[config.mk]
export PLATFORM = ihp-sg13g2
export DESIGN_NAME = dispatch_decode
export DESIGN_NICKNAME = d
export VERILOG_FILES = /design/src/rtl/dispatch_decode_pkg.sv /design/src/rtl/dispatch_decode_decoder.sv /design/src/rtl/dispatch_decode.sv
export SDC_FILE = /design/constraint.sdc
export NUM_CORES = 1
export LEC_CHECK = 0
export ABC_AREA = 1
export BUFFER_PORTS_ARGS = -buffer_cell sg13g2_buf_2
export CAP_MARGIN = 30
export CORE_MARGIN = 20
export CORE_UTILIZATION = 56
export DETAILED_ROUTE_END_ITERATION = 10
export GPL_ROUTABILITY_DRIVEN = 0
export HOLD_SLACK_MARGIN = 0.03
export PLACE_DENSITY = 0.82
export SYNTH_ARGS = -nofsm -noshare
export SYNTH_HDL_FRONTEND = slang
export SYNTH_HIERARCHICAL = 1
export SYNTH_SLANG_ARGS = --single-unit
[constraint.sdc]
create_clock -name in_clk -period 1.65 [get_ports in_clk]
set_input_delay 0.165 -clock in_clk [delete_from_list [all_inputs] [get_ports in_clk]]
set_output_delay 0.165 -clock in_clk [all_outputs]
set_load 0.02 [all_outputs]
[src/rtl/dispatch_decode_pkg.sv]
`default_nettype none
// ============================================================================
// Module      : dispatch_decode_pkg
// Description : Shared types and constants for the Tomasulo decode stage.
// Revision    : 1.0 - initial release
// ============================================================================
package dispatch_decode_pkg;

  localparam int GPR_IDX_SIZE   = 5;
  localparam int GPR_SIZE       = 64;
  localparam int IMMEDIATE_SIZE = 64;
  localparam int ROB_IDX_SIZE   = 5;

  // Index 31 reads as zero and discards writes.
  localparam logic [GPR_IDX_SIZE-1:0] GPR_XZR = '1;

  typedef logic [3:0] cond_t;
  typedef logic [3:0] nzcv_t;

  localparam cond_t COND_AL = 4'b1110;

  // Exact encoding of the architectural NOP hint.
  localparam logic [31:0] NOP_INSN = 32'hD503_201F;

  typedef enum logic [4:0] {
    OP_NOP   = 5'd0,
    OP_ADD   = 5'd1,
    OP_ADDS  = 5'd2,
    OP_SUB   = 5'd3,
    OP_SUBS  = 5'd4,
    OP_AND   = 5'd5,
    OP_ANDS  = 5'd6,
    OP_ORR   = 5'd7,
    OP_EOR   = 5'd8,
    OP_ORN   = 5'd9,
    OP_MOVZ  = 5'd10,
    OP_LDUR  = 5'd11,
    OP_STUR  = 5'd12,
    OP_BCOND = 5'd13,
    OP_CSEL  = 5'd14,
    OP_CSINC = 5'd15,
    OP_CSINV = 5'd16,
    OP_CSNEG = 5'd17,
    OP_HLT   = 5'd18,
    OP_ERROR = 5'd19
  } opcode_t;

  typedef enum logic [1:0] {
    FU_NONE = 2'd0,
    FU_ALU  = 2'd1,
    FU_LS   = 2'd2
  } fu_t;

  typedef enum logic [3:0] {
    FU_OP_PASS  = 4'd0,
    FU_OP_PLUS  = 4'd1,
    FU_OP_MINUS = 4'd2,
    FU_OP_AND   = 4'd3,
    FU_OP_ORR   = 4'd4,
    FU_OP_EOR   = 4'd5,
    FU_OP_ORN   = 4'd6,
    FU_OP_MOV   = 4'd7,
    FU_OP_BCOND = 4'd8,
    FU_OP_CSEL  = 4'd9,
    FU_OP_CSINC = 4'd10,
    FU_OP_CSINV = 4'd11,
    FU_OP_CSNEG = 4'd12
  } fu_op_t;

  typedef struct packed {
    opcode_t                   opcode;
    logic [GPR_IDX_SIZE-1:0]   src1;
    logic [GPR_IDX_SIZE-1:0]   src2;
    logic [GPR_IDX_SIZE-1:0]   dst;
    logic                      use_imm;
    logic [IMMEDIATE_SIZE-1:0] imm;
    fu_t                       fu_id;
    fu_op_t                    fu_op;
    logic                      set_nzcv;
    logic                      uses_nzcv;
    cond_t                     cond;
  } dec_pkt_t;

  // Add/sub mnemonic from the {op, S} bit pair shared by imm and reg forms.
  function automatic opcode_t arith_opcode(input logic [1:0] op_s);
    case (op_s)
      2'b00:   arith_opcode = OP_ADD;
      2'b01:   arith_opcode = OP_ADDS;
      2'b10:   arith_opcode = OP_SUB;
      default: arith_opcode = OP_SUBS;
    endcase
  endfunction

endpackage
`default_nettype wire

[src/rtl/dispatch_decode_decoder.sv]
`default_nettype none
// ============================================================================
// Module      : a64_decoder
// Description : Combinational A64 integer-subset decoder producing one
//               dispatch packet and a recognised flag per instruction word.
// Revision    : 1.0 - initial release
// ============================================================================
module a64_decoder
  import dispatch_decode_pkg::*;
(
  input  logic [31:0] i_insn,
  output logic        o_valid,
  output dec_pkt_t    o_pkt
);

  logic [GPR_IDX_SIZE-1:0] w_rd;
  logic [GPR_IDX_SIZE-1:0] w_rn;
  logic [GPR_IDX_SIZE-1:0] w_rm;
  logic [10:0]             w_op11;

  assign w_rd   = i_insn[4:0];
  assign w_rn   = i_insn[9:5];
  assign w_rm   = i_insn[20:16];
  assign w_op11 = i_insn[31:21];

  // Priority decode of the supported formats; anything else leaves o_valid low.
  always_comb begin
    o_valid       = 1'b0;
    o_pkt         = '0;
    o_pkt.opcode  = OP_ERROR;
    o_pkt.src1    = GPR_XZR;
    o_pkt.src2    = GPR_XZR;
    o_pkt.dst     = GPR_XZR;
    o_pkt.cond    = COND_AL;
    o_pkt.fu_id   = FU_ALU;
    o_pkt.fu_op   = FU_OP_PASS;

    if (i_insn == NOP_INSN) begin
      o_valid      = 1'b1;
      o_pkt.opcode = OP_NOP;
      o_pkt.fu_id  = FU_NONE;
    end else if (w_op11 == 11'b11010100010) begin
      o_valid      = 1'b1;
      o_pkt.opcode = OP_HLT;
      o_pkt.fu_id  = FU_NONE;
    end else if (i_insn[31:24] == 8'b01010100 && !i_insn[4]) begin
      // B.cond: word offset scaled to bytes, flags consumed.
      o_valid         = 1'b1;
      o_pkt.opcode    = OP_BCOND;
      o_pkt.fu_op     = FU_OP_BCOND;
      o_pkt.use_imm   = 1'b1;
      o_pkt.imm       = {{(IMMEDIATE_SIZE-21){i_insn[23]}}, i_insn[23:5], 2'b00};
      o_pkt.uses_nzcv = 1'b1;
      o_pkt.cond      = i_insn[3:0];
    end else if (i_insn[31:23] == 9'b110100101) begin
      // MOVZ: 16-bit chunk placed at one of four half-word lanes.
      o_valid       = 1'b1;
      o_pkt.opcode  = OP_MOVZ;
      o_pkt.fu_op   = FU_OP_MOV;
      o_pkt.dst     = w_rd;
      o_pkt.use_imm = 1'b1;
      o_pkt.imm     = IMMEDIATE_SIZE'(i_insn[20:5]) << {i_insn[22:21], 4'b0000};
    end else if (w_op11 == 11'b11111000010 || w_op11 == 11'b11111000000) begin
      // LDUR/STUR: the LS unit adds the signed offset to the base register.
      o_valid       = 1'b1;
      o_pkt.fu_id   = FU_LS;
      o_pkt.fu_op   = FU_OP_PLUS;
      o_pkt.src1    = w_rn;
      o_pkt.use_imm = 1'b1;
      o_pkt.imm     = {{(IMMEDIATE_SIZE-9){i_insn[20]}}, i_insn[20:12]};
      if (i_insn[22]) begin
        o_pkt.opcode = OP_LDUR;
        o_pkt.dst    = w_rd;
      end else begin
        o_pkt.opcode = OP_STUR;
        o_pkt.src2   = w_rd;
      end
    end else if (i_insn[31] && i_insn[28:22] == 7'b1000100) begin
      // ADD/ADDS/SUB/SUBS immediate; bit 30 selects subtract, bit 29 flags.
      o_valid        = 1'b1;
      o_pkt.opcode   = arith_opcode(i_insn[30:29]);
      o_pkt.fu_op    = i_insn[30] ? FU_OP_MINUS : FU_OP_PLUS;
      o_pkt.set_nzcv = i_insn[29];
      o_pkt.src1     = w_rn;
      o_pkt.dst      = w_rd;
      o_pkt.use_imm  = 1'b1;
      o_pkt.imm      = IMMEDIATE_SIZE'(i_insn[21:10]);
    end else if (i_insn[31] && i_insn[28:21] == 8'b01011000) begin
      // ADD/ADDS/SUB/SUBS register; the shift amount field is not honoured.
      o_valid        = 1'b1;
      o_pkt.opcode   = arith_opcode(i_insn[30:29]);
      o_pkt.fu_op    = i_insn[30] ? FU_OP_MINUS : FU_OP_PLUS;
      o_pkt.set_nzcv = i_insn[29];
      o_pkt.src1     = w_rn;
      o_pkt.src2     = w_rm;
      o_pkt.dst      = w_rd;
    end else begin
      case (w_op11)
        11'b10001010000: begin
          o_valid      = 1'b1;
          o_pkt.opcode = OP_AND;
          o_pkt.fu_op  = FU_OP_AND;
        end
        11'b10101010000: begin
          o_valid      = 1'b1;
          o_pkt.opcode = OP_ORR;
          o_pkt.fu_op  = FU_OP_ORR;
        end
        11'b11001010000: begin
          o_valid      = 1'b1;
          o_pkt.opcode = OP_EOR;
          o_pkt.fu_op  = FU_OP_EOR;
        end
        11'b11101010000: begin
          o_valid        = 1'b1;
          o_pkt.opcode   = OP_ANDS;
          o_pkt.fu_op    = FU_OP_AND;
          o_pkt.set_nzcv = 1'b1;
        end
        // MVN is ORN with Rn = XZR and needs no separate handling.
        11'b10101010001: begin
          o_valid      = 1'b1;
          o_pkt.opcode = OP_ORN;
          o_pkt.fu_op  = FU_OP_ORN;
        end
        11'b10011010100: begin
          if (i_insn[11:10] == 2'b00) begin
            o_valid      = 1'b1;
            o_pkt.opcode = OP_CSEL;
            o_pkt.fu_op  = FU_OP_CSEL;
          end else if (i_insn[11:10] == 2'b01) begin
            o_valid      = 1'b1;
            o_pkt.opcode = OP_CSINC;
            o_pkt.fu_op  = FU_OP_CSINC;
          end
          o_pkt.uses_nzcv = 1'b1;
          o_pkt.cond      = i_insn[15:12];
        end
        11'b11011010100: begin
          if (i_insn[11:10] == 2'b00) begin
            o_valid      = 1'b1;
            o_pkt.opcode = OP_CSINV;
            o_pkt.fu_op  = FU_OP_CSINV;
          end else if (i_insn[11:10] == 2'b01) begin
            o_valid      = 1'b1;
            o_pkt.opcode = OP_CSNEG;
            o_pkt.fu_op  = FU_OP_CSNEG;
          end
          o_pkt.uses_nzcv = 1'b1;
          o_pkt.cond      = i_insn[15:12];
        end
        default: ;
      endcase
      // All register-register logical and conditional-select forms share
      // the Rn/Rm/Rd operand layout.
      if (o_valid) begin
        o_pkt.src1 = w_rn;
        o_pkt.src2 = w_rm;
        o_pkt.dst  = w_rd;
      end
    end
  end

endmodule
`default_nettype wire

[src/rtl/dispatch_decode.sv]
`default_nettype none
// ============================================================================
// Module      : dispatch_decode
// Description : Decode stage - registers one decoded dispatch packet per
//               consumed fetch word, with squash and back-pressure handling.
// Revision    : 1.0 - initial release
// ============================================================================
module dispatch_decode
  import dispatch_decode_pkg::*;
(
  input  logic                      in_clk,
  input  logic                      in_rst,
  input  logic                      in_stall,
  input  logic [31:0]               in_fetch_insnbits,
  input  logic                      in_fetch_done,
  input  logic                      in_reg_correction,
  output logic                      out_reg_done,
  output opcode_t                   out_reg_opcode,
  output logic [GPR_IDX_SIZE-1:0]   out_reg_src1,
  output logic [GPR_IDX_SIZE-1:0]   out_reg_src2,
  output logic [GPR_IDX_SIZE-1:0]   out_reg_dst,
  output logic                      out_reg_use_imm,
  output logic [IMMEDIATE_SIZE-1:0] out_reg_imm,
  output fu_t                       out_reg_fu_id,
  output fu_op_t                    out_reg_fu_op,
  output logic                      out_reg_set_nzcv,
  output logic                      out_reg_instr_uses_nzcv,
  output cond_t                     out_reg_cond_codes
);

  logic     w_dec_valid;
  dec_pkt_t w_dec_pkt;
  logic     w_consume;

  dec_pkt_t pkt_d;
  dec_pkt_t pkt_q;
  logic     done_d;
  logic     done_q;

  a64_decoder u_decoder (
    .i_insn  (in_fetch_insnbits),
    .o_valid (w_dec_valid),
    .o_pkt   (w_dec_pkt)
  );

  // Correction and stall both block capture; correction needs no separate
  // path since neither case loads the packet.
  assign w_consume = in_fetch_done && !in_stall && !in_reg_correction;

  // Next packet: load on a recognised word, flag OP_ERROR on an unrecognised
  // one, otherwise hold every field and drop the valid pulse.
  always_comb begin
    pkt_d  = pkt_q;
    done_d = 1'b0;
    if (w_consume) begin
      if (w_dec_valid) begin
        pkt_d  = w_dec_pkt;
        done_d = 1'b1;
      end else begin
        pkt_d.opcode = OP_ERROR;
      end
    end
  end

  // Output register with asynchronous active-low clear.
  always_ff @(posedge in_clk or negedge in_rst) begin
    if (!in_rst) begin
      pkt_q  <= '0;
      done_q <= 1'b0;
    end else begin
      pkt_q  <= pkt_d;
      done_q <= done_d;
    end
  end

  assign out_reg_done            = done_q;
  assign out_reg_opcode          = pkt_q.opcode;
  assign out_reg_src1            = pkt_q.src1;
  assign out_reg_src2            = pkt_q.src2;
  assign out_reg_dst             = pkt_q.dst;
  assign out_reg_use_imm         = pkt_q.use_imm;
  assign out_reg_imm             = pkt_q.imm;
  assign out_reg_fu_id           = pkt_q.fu_id;
  assign out_reg_fu_op           = pkt_q.fu_op;
  assign out_reg_set_nzcv        = pkt_q.set_nzcv;
  assign out_reg_instr_uses_nzcv = pkt_q.uses_nzcv;
  assign out_reg_cond_codes      = pkt_q.cond;

endmodule
`default_nettype wire

Word level (Yosys, flattened, before mapping)
Index checks and enable logic that the tools add are counted. W data, S select, Z words.

Flip-flop bits (word level): 98. Output and inout port bits: 98.

Eq/ne operators: 18. Shift-type cells: 1. Muxes and demuxes: 72. Reduce and logical (&&, ||, !) cells: 15.

Operator list (number): $mux W80 (2); $mux W65 (2); $eq A11 B11 Y1 const B (10); $mux W5 (18); $mux W85 (1); $mux W70 (1); $shl A16 B6 Y64 (1); $mux W10 (4); $pmux W5 S7 (1); $eq A32 B32 Y1 const B (1); $mux W15 (2); $mux W4 (7); $pmux W4 S6 (1); $mux W1 (20); $mux W20 (1); $eq A8 B7 Y1 const B (2); $mux W2 (7); $mux W6 (2); $eq A9 B9 Y1 const B (1); $pmux W3 S3 (1); $eq A7 B7 Y1 const B (1); $logic_and A1 B1 Y1 (5); $reduce_or A5 Y1 (1); $eq A2 B1 Y1 const B (2); 8 further kinds (12).

Logic depth before layout (Yosys ltp)
Gate-level depths: netlist (run 1).

Depth in word-level cells: 20. Gate-level depth with buffers: 17. Mapped depth without buffers: 13.

By module
The synthesis (run 1) kept the hierarchy.

Modules (own cells, without submodules): dispatch_decode (times used 1, cells an instance 429, area an instance 7417.3 um^2); a64_decoder (times used 1, cells an instance 355, area an instance 3071.2 um^2).

Worst setup path before layout (run 1)
OpenSTA, ideal clock, no wires.

Path type: input-to-reg. From: input in_fetch_insnbits[26]. To: register pkt_q, in the netlist out_reg_imm[10]. Library setup time: 0.120 ns. Arrival time: 1.364 ns. Slack: 0.167 ns. Stages: 16. Path buffers: 4. Cells stage by stage: inv_4 > nand2_1 > nor2_1 > nand3b_1 > nand2_1 > nor2_2 > nand2_1 > nor2_1 > nand2_1 > buf_1 > nand3_1 > buf_1 > buf_2 > buf_2 > nand2_1 > nand2_1.

Longest elaborated chain between the ends: 18. Elaborated cells between the ends (all ways): 43. Classes of those cells: 15 x eq/ne; 21 x mux; 7 x reduce/logical.

Ends and longest elaborated chain: from (decl) (line dispatch_decode.sv:14) `input logic [31:0] in_fetch_insnbits,`; $eq A11 B11 Y1 (line dispatch_decode_decoder.sv:98) `case (w_op11)`; $reduce_or A5 Y1 (no line) / $reduce_or A2 Y1 (equally long branches); $pmux W1 S2 (line dispatch_decode_decoder.sv:98); $mux W1 (line dispatch_decode_decoder.sv:88) `end else if (i_insn[31] && i_insn[28:21] == 8'b01011000) begin`; $mux W1 (line dispatch_decode_decoder.sv:78) `end else if (i_insn[31] && i_insn[28:22] == 7'b1000100) begin`; $mux W1 (line dispatch_decode_decoder.sv:63) `end else if (w_op11 == 11'b11111000010 || w_op11 == 11'b11111000000) begin`; $mux W1 (line dispatch_decode_decoder.sv:55) `end else if (i_insn[31:23] == 9'b110100101) begin`; $mux W1 (line dispatch_decode_decoder.sv:46) `end else if (i_insn[31:24] == 8'b01010100 && !i_insn[4]) begin`; (+3 left out); $mux W1 (line dispatch_decode_decoder.sv:78); $mux W1 (line dispatch_decode_decoder.sv:63); $mux W1 (line dispatch_decode_decoder.sv:55); $mux W1 (line dispatch_decode_decoder.sv:46); $mux W1 (line dispatch_decode_decoder.sv:42) `end else if (w_op11 == 11'b11010100010) begin`; $mux W1 (*) (line dispatch_decode_decoder.sv:38) `if (i_insn == NOP_INSN) begin`; named net w_dec_valid (line dispatch_decode.sv:31) `logic w_dec_valid;`; $reduce_and A2 Y1 (no line) (*); to (signal assigned) (line dispatch_decode.sv:71) `pkt_q <= pkt_d;`; to (decl) (line dispatch_decode.sv:36) `dec_pkt_t pkt_q;`.

Mark *: on every way through the listed nets, which the timed path passes. The rest lies on a longest branch. The select of a mux whose other input is x is not followed. A chain may end at the register's enable or synchronous reset.

Worst setup path after layout (run 1)
From: input in_fetch_insnbits[20]. To: register pkt_q, in the netlist out_reg_imm[44].

Elaborated cells between the ends (all ways): 8. Classes of those cells: 1 x eq/ne; 6 x mux; 1 x reduce/logical.

RTL lines (line): $eq A32 B32 Y1 (dispatch_decode_decoder.sv:38); $mux W1 (dispatch_decode_decoder.sv:38); named net w_dec_valid (dispatch_decode.sv:31); $reduce_and A2 Y1 (no line).

The timed path passes the listed nets, and every way through them passes these cells.

==> results of run 1 <==
worst min path at each step:
stage / to / slack, ns / cells past startpoint
floorplan: out_reg_cond_codes[0] / 0.26 / 0
global placement: out_reg_imm[55] / 0.27 / 2
detailed placement: out_reg_imm[39] / 0.28 / 2
CTS: out_reg_src2[2] / 0.09 / 4
global route: out_reg_src2[2] / 0.1 / 4
finish: out_reg_src2[2] / 0.10 / 4
worst max-delay path, delay by kind of cell:
family	cells	cell delay, ns
AND/OR/NAND/NOR	9	0.96
buffers and inverters	5	0.49
synth_stat cells (all sizes together):
cell type	instances	share of area (%)
nand4	7	0.73
nand2b	11	0.95
nor4	2	0.21
nor3	16	1.6
dfrbpq	98	46
xnor2	1	0.14
nand3	117	10
nand3b	1	0.12
a21oi	14	1.3
a22oi	15	1.6
a221oi	4	0.55
nor2	45	3.3
nand2	273	19
nor2b	2	0.17
buf	51	5.2
inv	58	3.2
o21ai	69	6.0
power by group through the flow:
stage / Combinational (W) / Clock, W / Sequential, W
after floorplan: 0.000113 / 0 / 0.00337
after global placement: 0.000323 / 0 / 0.00334
after detailed placement: 0.000335 / 0 / 0.00334
after CTS: 0.000337 / 0.00140 / 0.00330
after global routing: 0.000368 / 0.00149 / 0.00330
final: 0.000341 / 0.00139 / 0.00330
flip-flops by register name, indices dropped and copies added (netlist names):
name / flops
out_reg_imm: 64
out_reg_dst: 5
out_reg_opcode: 5
out_reg_src1: 5
out_reg_src2: 5
out_reg_cond_codes: 4
out_reg_fu_op: 4
out_reg_fu_id: 2
out_reg_done: 1
out_reg_instr_uses_nzcv: 1
out_reg_set_nzcv: 1
out_reg_use_imm: 1
kinds of logic (layout without fill, tap and decap cells):
logic type | count (synthesis) | after routing | share of synthesized area, %
buffers and inverters | 109 | 339 | 8.44
AOI/OAI and AO/OA | 102 | 102 | 9.34
and+or+nand+nor | 474 | 474 | 36.3
xor gates and xnor gates | 1 | 1 | 0.138
DFF | 98 | 98 | 45.8
through the flow:
step	TNS [ns]	utilization, %	hold WS [ns]	area (µm²)
floorplan	0	-	0.262	10500
global placement	0	67.5	0.273	12200
detailed placement	-0.257	67.5	0.279	12200
CTS	0	70.1	0.0888	12600
global route	0	70.1	0.0957	12600
finish	0	70.1	0.101	12600
final cells by class:
class | count | area, µm²
inverter | 58 | 339
multi-input combinational | 577 | 4800
sequential | 98 | 4800
clock buffer | 17 | 392
clock inverter | 14 | 76.2
fill | 920 | 5390
timing repair buffer | 250 | 2230
layer usage:
metal	wire (µm)	part of all wire (%)	vias up	GRT usage [%]
Metal4	2490	9.2	12	1.30
Metal2	13900	51	2928	31.1
Metal5	70	0.26	-	0
Metal3	10800	40	378	16.1
Metal1	-	-	3091	-
==> results_tabular.tex, run 1 <==
\begin{tabular}{lr}
\hline
Metric & Value \\
\hline
\multicolumn{2}{l}{\textbf{Clock tree}} \\
\quad TritonCTS clock tree & built \\
\quad Postcts setup bufs & 0 \\
\quad Worst-skew pair later-pin latency & 0.34 ns \\
\quad Clock net sink count & 98 \\
\quad CTS Hold Buffers Added & 0 \\
\quad Worst-path clk slew & 0.04 ns \\
\quad Clock buffer count from CTS & 17 \\
\quad Clock Tree Root & buf\_4 \\
\quad CTS H-tree depth & 4 \\
\quad PostCTS Resize Cnt & 0 \\
\quad Clock buffer depth & 2 \\
\multicolumn{2}{l}{\textbf{Floorplanning}} \\
\quad Core Region & 18000 µm² \\
\quad \# rows & 35 \\
\quad Height of the die & 177 µm \\
\quad Initial standard-cell utilization of the core & 58.2\% \\
\quad Ports placed on the boundary & 135 \\
\quad Tapcells & 0 \\
\quad Area of the die & 31300 µm² \\
\quad Die X-Extent & 177 µm \\
\multicolumn{2}{l}{\textbf{Drt}} \\
\quad Post-route ant nets & 0 \\
\quad DRC Markers & 0 \\
\quad Via-per-instance ratio & 6.32 \\
\quad WL/cell & 26.8 µm \\
\quad WL final & 27200 µm \\
\quad Starting DRT DRC Count & 428 \\
\quad DR vias & 6409 \\
\quad Pre-Repair DR Iteration Count & 4 \\
\multicolumn{2}{l}{\textbf{Critical path}} \\
\quad Number of cells on the worst reg-to-reg path & 2 \\
\quad Kind of end point of the critical path & flop \\
\quad Cell repeated most along the worst path & nand2\_1 \\
\quad Setup CP Type & in2reg \\
\quad Reg-to-reg setup timing slack & 1.19 ns \\
\quad CP max FO & 8 \\
\quad Arrival time of data at the critical path endpoint & 1.62 ns \\
\quad Type of element launching the critical path & input pin \\
\quad Series of cell instances along the critical path & buf\_2 > inv\_1 > nand4\_1 > nor2\_1 > nand4\_1 > nand2\_1 > nor2\_1 > nand2\_1 > nand3\_1 > buf\_8 > buf\_8 > buf\_2 > nand2\_1 > nand2\_1 \\
\quad Worst flop-to-flop path startpoint & out\_reg\_instr\_uses\_nzcv \\
\quad Required arrival time at the worst endpoint & 1.86 ns \\
\quad Maximum single-stage delay on the critical path & 0.22 ns \\
\quad Reg2Reg Capture Point & out\_reg\_instr\_uses\_nzcv \\
\quad Source of the critical timing path & in\_fetch\_insnbits[20] \\
\quad Highest-delay cell along the critical path & nand4\_1 \\
\quad Capturing instance or port of the critical path & out\_reg\_imm[44] \\
\multicolumn{2}{l}{\textbf{Synth}} \\
\quad Sequential area share after synthesis & 45.8\% \\
\quad Warnings, synthesis & 4 \\
\quad Net count after synthesis & 821 \\
\quad Synthesized area & 10500 µm² \\
\quad Register bit total from synthesis & 98 \\
\quad Unique masters post-synth & 26 \\
\quad Average cell area after synthesis & 13.4 µm² \\
\quad Number of cells produced by synthesis & 784 \\
\multicolumn{2}{l}{\textbf{Run}} \\
\quad Maximum Capacitance Violations & 0 \\
\multicolumn{2}{l}{\textbf{GRT}} \\
\quad Number of global-route vias before repair & 6057 \\
\quad Global-route usage over all layers & 11.6\% \\
\quad Global-route wire length before repair & 41200 µm \\
\quad Initial antenna violation count & 0 \\
\quad Largest net degree at the start of global routing & 17 \\
\quad GRT Residual Overflow & 0 \\
\multicolumn{2}{l}{\textbf{Power}} \\
\quad Part of the power in registers & 65.6\% \\
\quad Internal cell power & 0.00415 W \\
\quad Leakage component of the power & 406 nW \\
\quad Net load switching power & 0.000886 W \\
\quad Share of total power consumed by net switching & 17.6\% \\
\quad Power, Total & 0.00503 W \\
\quad Combinational group share of total power & 6.8\% \\
\quad Clock network fraction of design power & 27.7\% \\
\quad Ratio of total power to cell area & 398 nW/µm² \\
\quad IR Drop Worst-Case VDD & 7.01 mV \\
\multicolumn{2}{l}{\textbf{Timing}} \\
\quad RSZ-0062 raised after global routing & no \\
\quad Upper clock frequency limit & 711 MHz \\
\quad Total count of max-transition violations in the final report & 0 \\
\quad Slew @ Worst Pin & 0.304 ns \\
\quad Final number of hold-violating endpoints & 0 \\
\quad Final critical-path setup slack & 0.244 ns \\
\quad Shortest clock period the worst path allows after layout & 1.41 ns \\
\quad Max-Slew Margin vs Limit & 87.9\% \\
\quad Pins over their fanout limit & 1 \\
\quad Tcrit/Tclk final & 85.2\% \\
\quad Layout Skew & 0 ns \\
\quad Count of final setup violators & 0 \\
\multicolumn{2}{l}{\textbf{Final layout}} \\
\quad Syn-to-layout area delta & 20.6\% \\
\quad Number of nets in the final layout & 1039 \\
\quad Number of non-filler instances in the completed layout & 1014 \\
\quad Top library cells by usage in the layout, fill and taps aside & 266 x nand2\_1, 153 x buf\_2, 117 x nand3\_1 \\
\quad Leading cell type in the layout, fill and taps excluded & nand2\_1 \\
\quad Proportion of layout cells with a drive suffix above 1 & 20.2\% \\
\quad Diodes inserted & 0 \\
\multicolumn{2}{l}{\textbf{Run status}} \\
\quad Status & finished, violations left \\
\quad Violations in the final reports & fanout limit \\
\multicolumn{2}{l}{\textbf{Placed design}} \\
\quad Post-placement cell count & 983 \\
\quad Worst-case setup slack after placement & -0.0431 ns \\
\quad Final HPWL DP & 22300 µm \\
\quad Input/output buffers & 134 \\
\multicolumn{2}{l}{\textbf{Min path}} \\
\quad Min-delay src & in\_stall \\
\quad Worst hold path type & in2reg \\
\hline
\end{tabular}
Power figures use the tool's default switching activity.
==> run 2: changes to the inputs <==
RECOVER_POWER = 50   (was default)
==> run 2 against run 1 <==
  * Largest cell class unchanged
  * Critical path type unchanged
  * Critical endpoint is now out_reg_imm[49]
  * The run still ends with fanout limit unresolved
  * Power shrank 0.23%
  * Global-route usage stayed put
  * Clock skew stayed put
  * Via count fell by 0.27%
==> results_tabular.tex, run 2 (synthesized netlist as in run 1, its figures left out) <==
\begin{tabular}{lr}
\hline
Metric & Value \\
\hline
\multicolumn{2}{l}{\textbf{GRT}} \\
\quad Number of global-route vias before repair & 6057 \\
\quad Largest net degree at the start of global routing & 17 \\
\quad Global-route wire length before repair & 41200 µm \\
\quad Global-route usage over all layers & 11.6\% \\
\quad Initial antenna violation count & 0 \\
\quad GRT Residual Overflow & 0 \\
\multicolumn{2}{l}{\textbf{Placed design}} \\
\quad Worst-case setup slack after placement & -0.0431 ns \\
\quad Final HPWL DP & 22300 µm \\
\quad Input/output buffers & 134 \\
\multicolumn{2}{l}{\textbf{Critical path}} \\
\quad Kind of end point of the critical path & flop \\
\quad Reg2Reg Capture Point & out\_reg\_instr\_uses\_nzcv \\
\quad Maximum single-stage delay on the critical path & 0.20 ns \\
\quad Largest delay share family, worst path & simple AND/OR/NAND/NOR gates \\
\quad Reg-to-reg setup timing slack & 1.18 ns \\
\quad Worst flop-to-flop path startpoint & out\_reg\_instr\_uses\_nzcv \\
\quad Setup CP Type & in2reg \\
\quad Highest-delay cell along the critical path & nand4\_1 \\
\quad Source of the critical timing path & in\_fetch\_insnbits[23] \\
\quad Type of element launching the critical path & input pin \\
\quad Bufs and invs on worst path & 6 \\
\quad Cell repeated most along the worst path & nand2\_1 \\
\quad Number of cells on the worst reg-to-reg path & 2 \\
\quad CP max FO & 7 \\
\quad Series of cell instances along the critical path & buf\_2 > inv\_1 > nand2\_1 > nor3\_1 > inv\_1 > nor3\_1 > nand4\_1 > nand2\_1 > nor2\_1 > nand2\_1 > buf\_2 > buf\_8 > buf\_1 > nand3\_1 > nand2\_1 \\
\quad Required arrival time at the worst endpoint & 1.87 ns \\
\quad Arrival time of data at the critical path endpoint & 1.61 ns \\
\multicolumn{2}{l}{\textbf{Drt}} \\
\quad WL/cell & 26.8 µm \\
\quad Post-route ant nets & 0 \\
\quad DRC Markers & 0 \\
\quad DR vias & 6392 \\
\quad Pre-Repair DR Iteration Count & 5 \\
\quad WL final & 27100 µm \\
\quad Starting DRT DRC Count & 424 \\
\quad Via-per-instance ratio & 6.30 \\
\multicolumn{2}{l}{\textbf{Final layout}} \\
\quad Syn-to-layout area delta & 19.7\% \\
\quad Proportion of layout cells with a drive suffix above 1 & 15.2\% \\
\quad Top library cells by usage in the layout, fill and taps aside & 266 x nand2\_1, 136 x buf\_1, 117 x nand3\_1 \\
\quad Diodes inserted & 0 \\
\quad Number of flip-flops in the largest register & 64 \\
\quad Leading cell type in the layout, fill and taps excluded & nand2\_1 \\
\quad Number of nets in the final layout & 1039 \\
\multicolumn{2}{l}{\textbf{Clock tree}} \\
\quad Clock buffer depth & 2 \\
\quad Postcts setup bufs & 0 \\
\quad TritonCTS clock tree & built \\
\quad CTS Hold Buffers Added & 0 \\
\quad Clock Tree Root & buf\_4 \\
\quad CTS H-tree depth & 4 \\
\quad PostCTS Resize Cnt & 0 \\
\quad Worst-path clk slew & 0.04 ns \\
\quad Clock buffer count from CTS & 17 \\
\quad Worst-skew pair later-pin latency & 0.34 ns \\
\quad Clock net sink count & 98 \\
\multicolumn{2}{l}{\textbf{Floorplanning}} \\
\quad Tapcells & 0 \\
\quad Initial standard-cell utilization of the core & 58.2\% \\
\quad \# rows & 35 \\
\quad Die X-Extent & 177 µm \\
\quad Core Region & 18000 µm² \\
\quad Area of the die & 31300 µm² \\
\quad Ports placed on the boundary & 135 \\
\quad Height of the die & 177 µm \\
\multicolumn{2}{l}{\textbf{Power}} \\
\quad Ratio of total power to cell area & 400 nW/µm² \\
\quad Leakage component of the power & 405 nW \\
\quad IR Drop Worst-Case VDD & 6.20 mV \\
\multicolumn{2}{l}{\textbf{Run status}} \\
\quad Violations in the final reports & fanout limit \\
\quad Status & finished, violations left \\
\multicolumn{2}{l}{\textbf{Timing}} \\
\quad RSZ-0062 raised after global routing & no \\
\quad Tcrit/Tclk final & 84.6\% \\
\quad Final critical-path setup slack & 0.254 ns \\
\quad Shortest clock period the worst path allows after layout & 1.40 ns \\
\quad Final-layout worst hold slack & 0.0990 ns \\
\quad Final number of hold-violating endpoints & 0 \\
\quad Count of final setup violators & 0 \\
\quad Layout Skew & 0 ns \\
\quad Max-Slew Margin vs Limit & 89.1\% \\
\quad Slew @ Worst Pin & 0.274 ns \\
\quad Pins over their fanout limit & 1 \\
\quad Upper clock frequency limit & 716 MHz \\
\quad Total count of max-transition violations in the final report & 0 \\
\multicolumn{2}{l}{\textbf{Min path}} \\
\quad Terminating pin of the worst hold path & out\_reg\_src2[0] \\
\quad Min-Delay Path Depth & 4 \\
\quad Min-delay src & in\_stall \\
\quad Worst hold path type & in2reg \\
\multicolumn{2}{l}{\textbf{Run}} \\
\quad Maximum Capacitance Violations & 0 \\
\hline
\end{tabular}
## run 2: final cells by class
cell class,instances,area (µm²)
fill,937,5480
multi-input combinational,577,4800
sequential,98,4800
timing repair buffer,250,2140
clock buffer,17,392
inverter,58,339
clock inverter,14,76.2
## run 2: through the flow
| step | utilization [%] | cell area [µm²] | std cells | TNS, ns | total power [W] |
|---|---|---|---|---|---|
| 3_5_place_dp | 67.5 | 12200 | 983 | -0.257 | 0.00367 |
| 6_report | 69.6 | 12600 | 1014 | 0 | 0.00502 |
| 3_3_place_gp | 67.5 | 12200 | 982 | 0 | 0.00366 |
| 2_1_floorplan | - | 10500 | 784 | 0 | 0.00348 |
| 4_1_cts | 70.1 | 12600 | 1014 | 0 | 0.00503 |
| 5_1_grt | 69.6 | 12600 | 1014 | 0 | 0.00515 |
## run 2: routing by layer
layer | GRT usage, % | wire length, µm | vias up
Metal5 | 0 | 65 | -
Metal4 | 1.30 | 2590 | 10
Metal2 | 31.1 | 13700 | 2903
Metal3 | 16.1 | 10800 | 381
Metal1 | - | - | 3098
## run 2: worst max path at each step
stage | to | slack, ns | cells after the start
6_report | out_reg_imm[49] | 0.25 | 15
5_1_grt | out_reg_opcode[4] | 0.14 | 13
4_1_cts | out_reg_imm[44] | 0.31 | 16
3_5_place_dp | out_reg_imm[44] | -0.04 | 16
3_3_place_gp | out_reg_set_nzcv | 0.03 | 15
2_1_floorplan | out_reg_imm[10] | 0.17 | 16
## run 2: report_power, final
part / switching (W) / total [W] / internal (W)
clock network: 0.000632 / 0.00139 / 0.000758
logic: 0.000232 / 0.000331 / 0.0000988
registers: 0.0000194 / 0.00330 / 0.00328
## run 2: worst min-delay path, cell delays in order
cell     delay [ns]
buf_2          0.07
nor3_2         0.07
nand3_1        0.05
nand2_1        0.05
==> run 3: changes to the inputs <==
CORE_UTILIZATION = 51   (was 56)
PLACE_DENSITY = 0.79   (was 0.82)
clock period = 1.2 ns   (was 1.65 ns; I/O delays follow)
==> run 3 against run 2 <==
  * Count of clock-buffer cells in the layout unchanged
  * Utilization is 7.0 points higher
  * Clock power up 120%
  * The run ends with fanout limit, setup timing unresolved
  * Sequential cell count stayed put
  * Critical path type unchanged
  * Critical endpoint is now out_reg_imm[43]
  * Combinational power increased by 71%
==> results_tabular.tex, run 3 (synthesized netlist as in run 1, its figures left out) <==
\begin{tabular}{lr}
\hline
Metric & Value \\
\hline
\multicolumn{2}{l}{\textbf{Run status}} \\
\quad Status & finished, violations left \\
\quad Violations in the final reports & fanout limit, setup timing \\
\multicolumn{2}{l}{\textbf{Critical path}} \\
\quad Type of element launching the critical path & input pin \\
\quad Highest-delay cell along the critical path & nand3\_1 \\
\quad CP max FO & 8 \\
\quad Arrival time of data at the critical path endpoint & 1.41 ns \\
\quad Kind of end point of the critical path & flop \\
\quad Reg-to-reg setup timing slack & 0.75 ns \\
\quad Reg2Reg Capture Point & out\_reg\_imm[34] \\
\quad Cell repeated most along the worst path & nand2\_2 \\
\quad Setup CP Type & in2reg \\
\quad Maximum single-stage delay on the critical path & 0.15 ns \\
\quad Bufs and invs on worst path & 7 \\
\quad Worst flop-to-flop path startpoint & out\_reg\_imm[34] \\
\quad Largest delay share family, worst path & simple AND/OR/NAND/NOR gates \\
\quad Number of cells on the worst reg-to-reg path & 2 \\
\quad Required arrival time at the worst endpoint & 1.38 ns \\
\quad Series of cell instances along the critical path & buf\_2 > inv\_1 > nand2\_2 > nor3\_2 > nand2\_1 > inv\_2 > nor2\_2 > inv\_1 > nor2\_2 > nand2\_2 > buf\_4 > buf\_16 > buf\_2 > nand3\_1 > nand2\_2 \\
\multicolumn{2}{l}{\textbf{GRT}} \\
\quad Number of global-route vias before repair & 6573 \\
\quad Global-route usage over all layers & 11.2\% \\
\quad Initial antenna violation count & 0 \\
\quad GRT Residual Overflow & 0 \\
\quad Largest net degree at the start of global routing & 17 \\
\quad Global-route wire length before repair & 42800 µm \\
\multicolumn{2}{l}{\textbf{Timing}} \\
\quad Final-layout worst hold slack & 0.121 ns \\
\quad Max-Slew Margin vs Limit & 90.1\% \\
\quad Final number of hold-violating endpoints & 0 \\
\quad Shortest clock period the worst path allows after layout & 1.23 ns \\
\quad Upper clock frequency limit & 814 MHz \\
\quad Pins over their fanout limit & 1 \\
\quad Tcrit/Tclk final & 102\% \\
\quad Sum of negative setup slack & -0.166 ns \\
\quad Layout Skew & 0 ns \\
\quad Total count of max-transition violations in the final report & 0 \\
\quad RSZ-0062 raised after global routing & yes \\
\quad Count of final setup violators & 18 \\
\quad Slew @ Worst Pin & 0.249 ns \\
\quad Final critical-path setup slack & -0.0290 ns \\
\multicolumn{2}{l}{\textbf{Clock tree}} \\
\quad Clock buffer count from CTS & 17 \\
\quad Worst-path clk slew & 0.03 ns \\
\quad Worst-skew pair later-pin latency & 0.30 ns \\
\quad CTS H-tree depth & 4 \\
\quad TritonCTS clock tree & built \\
\quad Clock net sink count & 98 \\
\quad Clock buffer depth & 2 \\
\quad Clock Tree Root & buf\_8 \\
\quad CTS Hold Buffers Added & 0 \\
\multicolumn{2}{l}{\textbf{Power}} \\
\quad Power, Total & 0.00822 W \\
\quad Leakage component of the power & 432 nW \\
\quad IR Drop Worst-Case VDD & 41.0 mV \\
\quad Ratio of total power to cell area & 536 nW/µm² \\
\multicolumn{2}{l}{\textbf{Floorplanning}} \\
\quad Initial standard-cell utilization of the core & 52.4\% \\
\quad Tapcells & 0 \\
\quad Die X-Extent & 183 µm \\
\quad \# rows & 37 \\
\quad Area of the die & 33600 µm² \\
\quad Ports placed on the boundary & 135 \\
\quad Core Region & 20000 µm² \\
\quad Height of the die & 183 µm \\
\multicolumn{2}{l}{\textbf{Final layout}} \\
\quad Diodes inserted & 0 \\
\quad Number of nets in the final layout & 1183 \\
\quad Proportion of layout cells with a drive suffix above 1 & 28.4\% \\
\quad Leading cell type in the layout, fill and taps excluded & buf\_1 \\
\quad Number of non-filler instances in the completed layout & 1158 \\
\quad Number of flip-flops in the largest register & 64 \\
\quad Top library cells by usage in the layout, fill and taps aside & 212 x buf\_1, 177 x nand2\_1, 132 x buf\_2 \\
\quad Syn-to-layout area delta & 46.2\% \\
\multicolumn{2}{l}{\textbf{Drt}} \\
\quad WL/cell & 25.9 µm \\
\quad Metal3 Routed Length & 12600 µm \\
\quad Starting DRT DRC Count & 506 \\
\quad Pre-Repair DR Iteration Count & 5 \\
\quad Post-route ant nets & 0 \\
\quad DR vias & 6953 \\
\quad WL final & 30000 µm \\
\quad Routed length on Metal4 & 2270 µm \\
\quad Routed length on Metal2 & 15100 µm \\
\quad Via-per-instance ratio & 6.00 \\
\quad Top sig layer & Metal5 \\
\quad DRC Markers & 0 \\
\multicolumn{2}{l}{\textbf{Placed design}} \\
\quad Post-placement cell count & 1113 \\
\quad Final HPWL DP & 22600 µm \\
\quad Worst-case setup slack after placement & -0.345 ns \\
\quad Input/output buffers & 134 \\
\multicolumn{2}{l}{\textbf{Run}} \\
\quad Maximum Capacitance Violations & 0 \\
\multicolumn{2}{l}{\textbf{Min path}} \\
\quad Worst hold path type & in2async \\
\hline
\end{tabular}
-- run 3: cell types whose count changed in the layout (fill, tap and decap cells not counted), moves of 6 or more --
cell | previous run | this run
nand2_1 | 266 | 177
nand2_2 | 7 | 96
buf_1 | 136 | 212
buf_16 | 0 | 32
buf_2 | 102 | 132
nor2_1 | 40 | 30
nor2_2 | 5 | 15
buf_4 | 7 | 13
-- run 3: worst reg2reg max path, stage delays in order (launching register included) --
cell and delay, ns:
dfrbpq_1 0.22, nand2_2 0.07, nand2_1 0.05
-- run 3: timing repair --
item                       4_1_cts  5_1_grt
setup endpoints to repair        1       95
resized for setup                1      151
setup buffers                    0       14
pin swaps                        0       24
-- run 3: area by class of cell --
type / instances / area (µm²)
clock buffer: 17 / 749
fill: 831 / 4670
sequential: 98 / 4800
timing repair buffer: 394 / 4150
clock inverter: 14 / 76.2
multi-input combinational: 577 / 5200
inverter: 58 / 359
-- run 3: per-layer routing --
metal / vias up / GRT usage (%)
Metal1: 3387 / -
Metal2: 3154 / 27.6
Metal5: - / 0
Metal3: 404 / 17.6
Metal4: 8 / 0.659
-- run 3: report_power, final --
part / switching, W / internal (W) / total, W
clock: 0.00107 / 0.00203 / 0.00310
sequential: 0.0000279 / 0.00452 / 0.00455
combinational: 0.000349 / 0.000218 / 0.000567
-- run 3: how the worst max path moves through the flow --
stage                          startpoint               to  slack (ns)  depth (start not counted)
floorplan           in_fetch_insnbits[21]  out_reg_imm[10]       -0.14                         16
CTS                 in_fetch_insnbits[27]   out_reg_imm[5]       0.004                         14
global placement    in_fetch_insnbits[29]  out_reg_src2[4]       -0.27                         12
global route        in_fetch_insnbits[27]  out_reg_imm[34]        -0.1                         14
detailed placement  in_fetch_insnbits[27]  out_reg_src2[4]       -0.35                         13
finish              in_fetch_insnbits[27]  out_reg_imm[43]       -0.03                         15
-- run 3: per-stage QoR --
step           util (%)  cell area (µm²)
3_5_place_dp       67.4            13500
2_1_floorplan         -            10900
6_report           76.6            15300
4_1_cts            71.6            14300
5_1_grt            76.6            15300
3_3_place_gp       67.4            13500
